`config.mk`:
```
export PLATFORM = asap7
export DESIGN_NAME = shift_seq_ctrl
export DESIGN_NICKNAME = d
export VERILOG_FILES = /design/src/rtl/shift_seq_ctrl.sv
export SDC_FILE = /design/constraint.sdc
export NUM_CORES = 1
export LEC_CHECK = 0
export BUFFER_PORTS_ARGS = -buffer_cell BUFx3_ASAP7_75t_R
export CAP_MARGIN = 30
export CORE_MARGIN = 2
export CORE_UTILIZATION = 50
export CORNER = BC
export CTS_CLUSTER_SIZE = 16
export DETAILED_ROUTE_END_ITERATION = 16
export PLACE_DENSITY_LB_ADDON = 0.1
export SETUP_SLACK_MARGIN = 40.0
export SLEW_MARGIN = 0
export SYNTH_ARGS = -nofsm -noshare
export SYNTH_HDL_FRONTEND = slang
export SYNTH_SLANG_ARGS = --single-unit
```
`constraint.sdc`:
```
# times in ps, capacitances in fF
create_clock -name clk -period 190 [get_ports clk]
set_clock_uncertainty 10 [all_clocks]
set_input_delay 19 -clock clk [delete_from_list [all_inputs] [get_ports clk]]
set_output_delay 19 -clock clk [all_outputs]
set_load 2 [all_outputs]
```
`src/rtl/shift_seq_ctrl.sv`:
```
// Purpose: command-driven sequencer that loads a WIDTH-bit shift register and shifts it cmd_len bits over sout/sin.
// Latency: command accepted at edge k -> busy in cycles k+1..k+len, response valid in cycle k+len+1 (k+1 if rejected).
// Backpressure: one command in flight; cmd_ready only in IDLE, response held in DONE until rsp_ready.
module shift_seq_ctrl #(
    parameter int WIDTH = 8,
    parameter int CNT_W = 4
) (
    input  logic             clk,
    input  logic             rst,
    input  logic             cmd_valid,
    output logic             cmd_ready,
    input  logic             cmd_dir,
    input  logic [CNT_W-1:0] cmd_len,
    input  logic [WIDTH-1:0] cmd_data,
    input  logic             sin,
    output logic             sout,
    output logic             busy,
    output logic             rsp_valid,
    input  logic             rsp_ready,
    output logic [WIDTH-1:0] rsp_data,
    output logic             rsp_err
);

    typedef enum logic [1:0] {
        IDLE  = 2'd0,
        SHIFT = 2'd1,
        DONE  = 2'd2
    } state_t;

    localparam logic [CNT_W-1:0] MAX_LEN = CNT_W'(WIDTH);
    localparam logic [CNT_W-1:0] ONE     = CNT_W'(1);

    state_t             state_q;
    logic [WIDTH-1:0]   shreg_q;
    logic [CNT_W-1:0]   cnt_q;
    logic               dir_q;
    logic               err_q;
    logic [WIDTH-1:0]   shreg_d;
    logic               len_bad;

    // Zero or over-long lengths are answered immediately with an error.
    assign len_bad = (cmd_len == '0) || (cmd_len > MAX_LEN);

    // One-bit shift of the register in the stored direction, sin entering the vacated end.
    always_comb begin
        shreg_d = shreg_q;
        if (dir_q) begin
            shreg_d = {sin, shreg_q[WIDTH-1:1]};
        end else begin
            shreg_d = {shreg_q[WIDTH-2:0], sin};
        end
    end

    // Sequencer: accept command, shift cnt bits, hold the response until taken.
    always_ff @(posedge clk) begin
        if (!rst) begin
            state_q <= IDLE;
            shreg_q <= '0;
            cnt_q   <= '0;
            dir_q   <= 1'b0;
            err_q   <= 1'b0;
        end else begin
            case (state_q)
                IDLE: begin
                    if (cmd_valid) begin
                        shreg_q <= cmd_data;
                        dir_q   <= cmd_dir;
                        cnt_q   <= cmd_len;
                        err_q   <= len_bad;
                        state_q <= len_bad ? DONE : SHIFT;
                    end
                end
                SHIFT: begin
                    shreg_q <= shreg_d;
                    cnt_q   <= cnt_q - ONE;
                    if (cnt_q == ONE) begin
                        state_q <= DONE;
                    end
                end
                DONE: begin
                    if (rsp_ready) begin
                        state_q <= IDLE;
                    end
                end
                default: begin
                    state_q <= IDLE;
                end
            endcase
        end
    end

    // Handshake and status outputs decode straight from the registered state.
    assign cmd_ready = (state_q == IDLE);
    assign busy      = (state_q == SHIFT);
    assign rsp_valid = (state_q == DONE);
    assign rsp_data  = shreg_q;
    assign rsp_err   = err_q;

    // Outgoing bit is the end of the register about to be shifted out; quiet outside SHIFT.
    assign sout = busy ? (dir_q ? shreg_q[0] : shreg_q[WIDTH-1]) : 1'b0;

endmodule
```
# ---- Word level (Yosys, flattened, before mapping)
# Cells that the tools add are included.
dict set report totals {
  inputBits 18
  ff_bits 16
}
dict set report classes {
  eq_ne 6
  muxes 12
  n_lt_le_gt_ge 1
  reduce_logical 7
  addsub 1
}
# cell count
set op_table {}
lappend op_table {{8-bit two-way mux} 2}
lappend op_table {{8-bit one-hot mux with 2 select lines} 1}
lappend op_table {{2-bit two-way mux} 4}
lappend op_table {{4-bit one-hot mux with 2 select lines} 1}
lappend op_table {{2-bit one-hot mux with 3 select lines} 1}
lappend op_table {{4-bit by 1-bit equality test with 1-bit output (second input constant)} 1}
lappend op_table {{4-bit > comparator (second input constant)} 1}
lappend op_table {{4-bit zero test} 1}
lappend op_table {{4-bit two-way mux} 1}
lappend op_table {{2-bit by 1-bit inequality test with 1-bit output (second input constant)} 2}
lappend op_table {{2-bit AND reduction} 2}
lappend op_table {{4-bit by 1-bit subtractor with 4-bit output (second input constant)} 1}
lappend op_table {{3-bit AND reduction} 1}
lappend op_table {{2-bit by 1-bit equality test with 1-bit output (second input constant)} 1}
lappend op_table {{2-bit equality test (second input constant)} 1}
lappend op_table {{2-bit zero test} 1}
lappend op_table {{1-bit two-way mux} 2}
lappend op_table {{2-bit inequality test (second input constant)} 1}
lappend op_table {{2-bit nonzero test} 1}
lappend op_table {{1-bit logical OR} 1}

# ---- Depth between registers and ports, before layout
# Gate-level depths: netlist (run 1).
dict set report logic_depth {
  word_depth 5
  depth_mapped 6
  mapped_depth_nobuf 5
}

# ---- Least setup slack after synthesis (run 1)
# OpenSTA, ideal clock, no wires.
dict set report synth_path {
  path_type {reg2reg}
  start {register dir_q}
  end {register shreg_q[2], in the netlist rsp_data[2]}
  slack_ps 37.2
  path_buffers 2
  t_arrival_ps 132.7
  path_stages_with_launch 7
  required_time_ps 169.9
  setup_ps 10.1
  period_less_slack_ps 152.8
  cell_sequence {DFFHQNx1 > BUFx6f > BUFx12f > NOR2x2 > AO21x1 > AO221x1 > OA211x2}
}
dict set report synth_between {
  elab_chain_cells 2
}
# element line
set synth_rtl {}
lappend synth_rtl {{start: declaration} 36} ;# logic dir_q;
lappend synth_rtl {{start signal: assignment} 67} ;# dir_q <= cmd_dir;
lappend synth_rtl {{8-bit two-way mux} 47} ;# if (dir_q) begin
lappend synth_rtl {{8-bit one-hot mux with 2 select lines} 63} ;# case (state_q)
lappend synth_rtl {{end signal: assignment} 66} ;# shreg_q <= cmd_data;
lappend synth_rtl {{end signal: assignment} 74} ;# shreg_q <= shreg_d;
lappend synth_rtl {{end: declaration} 34} ;# logic [WIDTH-1:0] shreg_q;
# Every way passes these cells.
# A chain may end at the register's enable or synchronous reset.

# ---- Worst setup path in the final report (run 1)
dict set report layout_path {
  start {register state_q[0]}
  end {output port sout}
}
dict set report layout_between {
  elab_chain_cells 2
}
# element line
set layout_rtl {}
lappend layout_rtl {{start: declaration} 33} ;# state_t state_q;
lappend layout_rtl {{start signal: assignment} 70} ;# state_q <= len_bad ? DONE : SHIFT;
lappend layout_rtl {{2-bit by 1-bit equality test with 1-bit output} 94} ;# assign busy = (state_q == SHIFT);
lappend layout_rtl {{1-bit two-way mux} 100} ;# assign sout = busy ? (dir_q ? shreg_q[0] : shreg_q[WIDTH-1]) : 1'b0;
lappend layout_rtl {{end: declaration} 16} ;# output logic sout,
# Every way passes these cells.

==> results of run 1 <==
-- registers in the layout (all words and copies together), names as in the netlist --
name / flops
rsp_data: 8
dir_q: 1
cnt_q: 4
rsp_err: 1
state_q: 2
-- final timing paths --
path / start / end / slack [ps]
max reg2reg: state_q[0] / state_q[1] / 19
min reg2reg: cnt_q[3] / cnt_q[3] / 28
min: cmd_len[2] / cnt_q[2] / 0.9
max: state_q[0] / sout / 10
-- synth_stat cells, types with 2 or more instances --
cell type / n / share of area, %
NOR2x1: 5 / 3.0
AO21x1: 10 / 6.0
BUFx2: 2 / 1.0
AND3x1: 3 / 1.8
OA21x2: 8 / 5.6
DFFHQNx1: 16 / 32
OA211x2: 12 / 9.6
AND4x1: 2 / 1.4
OAI21x1: 2 / 1.6
AOI21x1: 3 / 2.4
AND2x2: 5 / 3.0
INVx1: 17 / 5.1
AO221x1: 7 / 7.0
BUFx6f: 2 / 2.0
OR3x1: 3 / 1.8
NAND2x1: 7 / 4.2
-- final cells by class --
type	count	area [µm²]	area share, %
clock buffer	3	0.219	1.06
inverter	20	1.02	4.94
timing repair buffer	51	5.18	25.0
multi-input combinational	77	8.46	40.9
sequential	16	4.69	22.7
tap	38	1.11	5.36
-- placed cells by master, fill, tap and decap left out --
cell type  Yosys  layout
AND4x1         2       2
BUFx12f        1       2
AND2x2         5       4
AOI21x1        3       3
NOR2x2         1       1
INVx2          0       1
BUFx2          2       6
AO221x1        7       7
INVx5          1       1
AO21x1        10      10
OA211x2       12      12
OA21x2         8       9
OR2x2          1       1
AND3x1         3       2
INVx4          1       1
AOI211x1       1       1
NOR2x1         5       5
OAI21x1        2       3
BUFx3          1      39
AND2x4         0       1
AO32x1         1       1
XNOR2x2        1       1
AND3x4         0       1
NAND2x2        1       1
BUFx6f         2       7
INVx3          1       1
OR3x1          3       3
OR5x1          1       1
NAND2x1        7       7
AOI221x1       1       1
DFFHQNx1      16      14
DFFHQNx2       0       2
INVx1         17      16
-- power breakdown --
part	total [mW]	internal, mW	leakage [nW]	switching, mW
combinational	0.205	0.115	11.3	0.0899
sequential	0.168	0.152	2.66	0.0159
clock	0.0625	0.0216	0.130	0.0409
total	0.436	0.289	14.1	0.147
-- repair_timing --
action / 4_1_cts / 5_1_grt
endpoints found under the setup margin: 16 / 20
setup buffers: 12 / 3
hold endpoints to repair: 4 / 0
cloned: 2 / 0
hold buffers: 3 / 0
resized for setup: 22 / 4
pin swaps: 3 / 5
-- layer usage --
layer,track usage [%],vias up
M6,0,0
M4,1.74,20
M2,11.1,652
M7,0,-
M3,9.56,112
M5,1.63,0
M1,-,518
-- critical path: stages (launching register included) --
cell,delay [ps]
DFFHQNx2,52
INVx5,7
NAND2x2,12
INVx3,6
OA211x2,25
BUFx3,14
-- cells by family after synthesis --
kind of cell | after synthesis | share of synthesized area, %
buffers and inverters | 27 | 13.0
xor gates and xnor gates | 1 | 1.10
AOI/OAI and AO/OA | 45 | 35.5
and+or+nand+nor | 29 | 18.5
DFF | 16 | 31.9
-- stage by stage --
stage	instance area, µm²	setup slack, ps
after global placement	17.7	25.7
after detailed placement	17.7	23.9
final	20.7	10.2
after global routing	20.7	7.03
after CTS	20.2	11.5
after floorplan	14.7	37.2
==> results.toml, run 1 <==
[status]
status = "finished clean"

[min_path]
hp-class = "in -> reg"
hold_depth = 4

[critical_path]
crit_path_end_kind = "primary output"
r2r_cells = 6
critPathMaxFanout = 4
cp.required_ps = 161
crit_type = "reg -> out"
startpoint_type = "flip-flop"
arrival_ps = 151

[detailed_routing]
drc = 0
route.m4.wl_um = 41
routed_wl_um = 364
drtAntennaViolNets = 0
wl_m2_um = 137
wl_per_cell_um = 1.78
routed.top_layer = "M5"
wl_m3_um = 171
drt_first_pass_iters = 5
via_count = 1302
vias_per_cell = 6.35
detail_route.iter0.violations = 54

[global_routing]
grt_pass1_wl_um = 577
grt_usage_pct = 4.96
grt_pass1_vias = 1194
grt_overflow = 0
grt_max_degree = 16

[logic_synthesis]
syn_area_um2 = 14.6
synth_nets = 136
synthCells = 118
synth-seq-cells = 16
ys.warnings.count = 1
synth.distinct_cells = 30
seq_area_frac_synth_pct = 31.9
avgSynthCellArea_um2 = 0.124
yosys_most_used_dff = "DFFHQNx1"
ys_async_sr_fraction_pct = 0

[floorplanning]
die_width_um = 9.41
die_h_um = 9.41
die-area_um2 = 88.5
initial_core_util_pct = 53.4
core_area_um2 = 27.4
rows = 19
io_pins = 31

[cells_and_area]
nets = 187
postLayoutCoreUtil_pct = 75.4
n_antenna_cell = 0
layout-drive-gt1-share_pct = 54.5
area_delta_synth_final_pct = 41.2
nFillCells = 141
stdcell_count = 205

[placement]
hpwl_um = 250
place.gp.congestion = 0.488
io_buffer_count = 30
dp.cells = 182

[sta]
max_slew_margin_pct = 88.5
worst_pin_slew_ps = 36.8
grt_setup_unrepaired = "true"
setup-tns-final_ps = 0
finalCritPeriodShare_pct = 94.6
final.min_clock_period_ps = 180
finalHoldViolations = 0
finalMaxSlewViolations = 0
setup-violations-final = 0
timing.hold.ws_ps = 0.886
timing.fmax_mhz = 5560

[clock_tree]
cts_tree = "built"
cts_root_buf = "BUFx2"
cts.sinks = 16
clkSlewWorstSetupHoldPaths_ps = 21
numCtsBuffers = 3
cts_max_path_buffers = 2
clk_latency_ps = 33
cts_htree_levels = 1

[power_and_ir_drop]
total_power_mw = 0.436
p_per_area_nw_per_um2 = 21100
power_leakage_nw = 14.1
ir_drop_uv = 10900

[job]
cap_viol_max_count = 0
No activity file was read; power rests on OpenSTA's default activity.
==> inputs of run 2 (changes only) <==
CTS_BUF_LIST = BUFx4_ASAP7_75t_R   (was unset)
==> run 2 against run 1 <==
Design area increased by 1.3%. First-iteration DRC count fell by 31%. Hold slack better by 1.8 ps. Count of clock-buffer cells in the layout unchanged. Sequential share of layout area down 0.28 points. Flip-flop and latch count unchanged. Highest routed layer unchanged. Core utilization is 0.96 points higher.
==> results.toml, run 2 (synthesis gave the netlist of run 1 again) <==
[status]
status = "finished clean"

[critical_path]
critPathTopFamily = "flip-flops"
critPathBufInv = 3
crit_path_end_kind = "primary output"
arrival_ps = 154
slowest_stage = "DFFHQNx2"
crit_type = "reg -> out"
crit_chain = "INVx5 > NAND2x2 > INVx3 > OA211x2 > BUFx3"
slowest_delay_ps = 50
startpoint_type = "flip-flop"
cp.required_ps = 161
critPathMaxFanout = 4

[placement]
dp_slack_ps = 23.9
hpwl_um = 250
place.gp.congestion = 0.488
io_buffer_count = 30

[min_path]
hp-class = "in -> reg"

[detailed_routing]
routed_wl_um = 380
drtAntennaViolNets = 0
via_count = 1320
drt_first_pass_iters = 5
wl_per_cell_um = 1.84
detail_route.iter0.violations = 37
vias_per_cell = 6.38
route.m4.wl_um = 48
drc = 0
wl_m3_um = 176
wl_m2_um = 144

[floorplanning]
core_area_um2 = 27.4
die_width_um = 9.41
io_pins = 31
die_h_um = 9.41
rows = 19
die-area_um2 = 88.5
initial_core_util_pct = 53.4

[clock_tree]
cts_htree_levels = 1
clk_latency_ps = 38
cts_max_path_buffers = 2
cts_root_buf = "BUFx4"
clkSlewWorstSetupHoldPaths_ps = 15
cts_tree = "built"
cts.sinks = 16
numCtsBuffers = 3

[cells_and_area]
layout-drive-gt1-share_pct = 55.0
final_cell_mix = "BUFx3 (38), INVx1 (16), DFFHQNx1 (14)"
final_common_cell = "BUFx3"
n_antenna_cell = 0
largest_reg_flops = 8
area_delta_synth_final_pct = 43.0
nets = 189

[power_and_ir_drop]
p_sw_mw = 0.147
p_comb_share_pct = 45.6
p_clk_share_pct = 17.1
p_per_area_nw_per_um2 = 21700
power_leakage_nw = 14.4
p_int_mw = 0.308
sw_frac_of_total_pct = 32.3
seqPwrFrac_pct = 37.3
ir_drop_uv = 10100

[sta]
worst_pin_slew_ps = 37.4
final.min_clock_period_ps = 183
finalHoldViolations = 0
timing.hold.ws_ps = 2.65
setup-tns-final_ps = 0
finalMaxSlewViolations = 0
setup-violations-final = 0
max_slew_margin_pct = 88.3
worst_slack_ps = 6.96
grt_setup_unrepaired = "true"
timing.fmax_mhz = 5460
finalCritPeriodShare_pct = 96.3

[global_routing]
grt_overflow = 0
grt_usage_pct = 4.98
grt_pass1_wl_um = 580
grt_pass1_vias = 1188
grt_max_degree = 16

[job]
cap_viol_max_count = 0
## run 2: cell count changes in the layout (fill, tap and decap cells not counted), sizes merged
cell,change
BUF,+3
OA21,-1
## run 2: final timing paths
kind                            endpoint  cells past startpoint  slack (ps)       start
worst max-delay path                sout                      5           7  state_q[0]
worst min-delay path               dir_q                      4           3     cmd_dir
worst max register to register  cnt_q[0]                      6          21  state_q[1]
worst min register to register  cnt_q[3]                      1          28    cnt_q[3]
## run 2: power groups by stage
stage,clock network (mW),logic [mW],registers (mW)
finish,0.0778,0.207,0.169
global route,0.0829,0.215,0.170
CTS,0.0784,0.200,0.169
detailed placement,0,0.157,0.175
global placement,0,0.156,0.174
floorplan,0,0.130,0.169
## run 2: area by class of cell
type / instances / area (µm²)
inverters: 20 / 1.02
multi-input cells: 76 / 8.35
repair buffers: 54 / 5.45
clock buffers: 3 / 0.306
fillers: 145 / 6.49
flip-flops and latches: 16 / 4.69
well taps: 38 / 1.11
## run 2: routing by layer
layer | global-route usage, % | vias to the layer above | share of wire [%]
M7 | 0 | - | 0
M6 | 0 | 0 | 0
M5 | 1.49 | 0 | 2.9
M4 | 2.02 | 16 | 13
M3 | 9.32 | 115 | 46
M2 | 11.4 | 669 | 38
M1 | - | 520 | -
## run 2: worst register-to-register path: cells and delay by family, from the launching register on
family | cells | stage delay, ps
buffers and inverters | 3 | 50
and+or+nand+nor | 1 | 18
AOI/OAI and AO/OA | 2 | 39
DFF | 1 | 46
## run 2: stage by stage
stage	power, mW	instance area [µm²]	util (%)	std cells
after floorplan	0.299	14.7	-	118
after global placement	0.330	17.7	64.6	182
after detailed placement	0.332	17.7	64.6	182
after CTS	0.447	20.6	75.0	204
after global routing	0.467	20.9	76.3	207
final	0.454	20.9	76.3	207
## run 2: what timing repair did
item,CTS,global route
endpoints found under the setup margin,16,20
resized for setup,22,2
hold buffers,6,0
setup buffers,12,3
cloned,1,0
endpoints found under the hold margin,7,0
pin swaps,2,1
==> inputs of run 3 (changes only) <==
PLACE_DENSITY = 0.77   (was unset)
PLACE_DENSITY_LB_ADDON = unset   (was 0.1)
SLEW_MARGIN = 20   (was 0)
==> run 3 against run 2 <==
Core utilization down 4.7 points. Combinational power fell by 13%. Sequential share of layout area rose by 1.5 points. Cell count shrank 3.4%. Critical endpoint is now rsp_valid. Via count shrank 5.5%.
==> results.toml, run 3 (synthesis gave the netlist of run 1 again) <==
[detailed_routing]
via_count = 1247
wl_per_cell_um = 1.72
drt_first_pass_iters = 4
routed_wl_um = 344
wl_m2_um = 141
routed.top_layer = "M5"
wl_m3_um = 153
drc = 0
route.m4.wl_um = 31
vias_per_cell = 6.24
detail_route.iter0.violations = 32
drtAntennaViolNets = 0

[cells_and_area]
nets = 181
layout-drive-gt1-share_pct = 53.1
area_delta_synth_final_pct = 34.3
largest_reg_flops = 8
n_antenna_cell = 0
final_common_cell = "BUFx3"
final_cell_mix = "BUFx3 (35), INVx1 (16), DFFHQNx1 (14)"
nFillCells = 149

[critical_path]
critPathMaxFanout = 17
crit_chain = "BUFx4f > AND2x2 > BUFx3"
slowest_delay_ps = 53
critPathTopFamily = "flip-flops"
cp.required_ps = 161
critPathBufInv = 2
arrival_ps = 153
crit_path_end_kind = "primary output"
r2r_cells = 5
startpoint_type = "flip-flop"
critical_path_depth = 3
slowest_stage = "DFFHQNx2"
crit_type = "reg -> out"

[sta]
worst_pin_slew_ps = 35.3
finalMaxSlewViolations = 0
finalHoldViolations = 0
grt_setup_unrepaired = "true"
timing.fmax_mhz = 5490
max_slew_margin_pct = 89.0
final.min_clock_period_ps = 182
setup-violations-final = 0
timing.hold.ws_ps = 1.73
setup-tns-final_ps = 0
worst_slack_ps = 7.94
finalCritPeriodShare_pct = 95.8

[placement]
io_buffer_count = 30
place.gp.congestion = 0.493
dp_slack_ps = 24.8
hpwl_um = 251

[clock_tree]
numCtsBuffers = 3
cts_htree_levels = 1
clk_latency_ps = 38
cts_max_path_buffers = 2
cts_root_buf = "BUFx4"
clkSlewWorstSetupHoldPaths_ps = 16
cts.sinks = 16
cts_tree = "built"

[global_routing]
grt_max_degree = 18
grt_pass1_vias = 1208
grt_pass1_wl_um = 559
grt_usage_pct = 4.79
grt_overflow = 0

[min_path]
hp-class = "in -> reg"
hold_depth = 4

[job]
cap_viol_max_count = 0

[floorplanning]
rows = 19
die_width_um = 9.41
die-area_um2 = 88.5
core_area_um2 = 27.4
io_pins = 31
die_h_um = 9.41
initial_core_util_pct = 53.4

[power_and_ir_drop]
p_per_area_nw_per_um2 = 22100
power_leakage_nw = 12.3
ir_drop_uv = 10100

[status]
status = "finished clean"
run 3: worst reg2reg max path, stage by stage, from the launching register on:
cell	delay (ps)
DFFHQNx2	51
INVx5	8
BUFx3	17
OA21x2	26
OA211x2	29
AO32x1	22
run 3: power by group:
| group | internal (mW) | switching, mW |
|---|---|---|
| Clock | 0.0396 | 0.0443 |
| Combinational | 0.0976 | 0.0836 |
| Sequential | 0.153 | 0.0155 |
run 3: cell type report:
type                       instances  area, µm²  area share [%]
clock buffer                       3      0.306            1.56
timing repair buffer              46       4.17            21.2
multi-input combinational         76       8.30            42.2
sequential                        16       4.69            23.9
tap                               38       1.11            5.64
clock inverter                     1     0.0583           0.297
inverter                          20       1.02            5.19
run 3: worst paths after layout:
check / start / to / slack (ps)
worst max-delay path: state_q[0] / rsp_valid / 8
worst min register to register: cnt_q[3] / cnt_q[3] / 29
worst max register to register: state_q[0] / state_q[1] / 26
worst min-delay path: rsp_ready / state_q[0] / 2
run 3: repair_timing:
| item | CTS | global route |
|---|---|---|
| endpoints found under the hold margin | 7 | 0 |
| hold buffers | 6 | 0 |
| pin swaps | 2 | 1 |
| resized for setup | 8 | 5 |
| endpoints found under the setup margin | 17 | 20 |
| setup buffers | 7 | 1 |
| cloned | 1 | 0 |
run 3: routing by layer:
metal	vias to the layer above	global-route usage, %
M1	505	-
M2	655	10.3
M3	70	8.97
M4	17	2.16
M5	0	1.91
M6	0	0
M7	-	0
run 3: per-stage QoR:
step | cell area, µm² | utilization, % | cells | total power, mW
4_1_cts | 19.4 | 70.6 | 199 | 0.429
2_1_floorplan | 14.7 | - | 118 | 0.299
6_report | 19.7 | 71.7 | 200 | 0.434
5_1_grt | 19.7 | 71.7 | 200 | 0.447
3_5_place_dp | 17.6 | 64.3 | 181 | 0.331
3_3_place_gp | 17.6 | 64.3 | 181 | 0.330
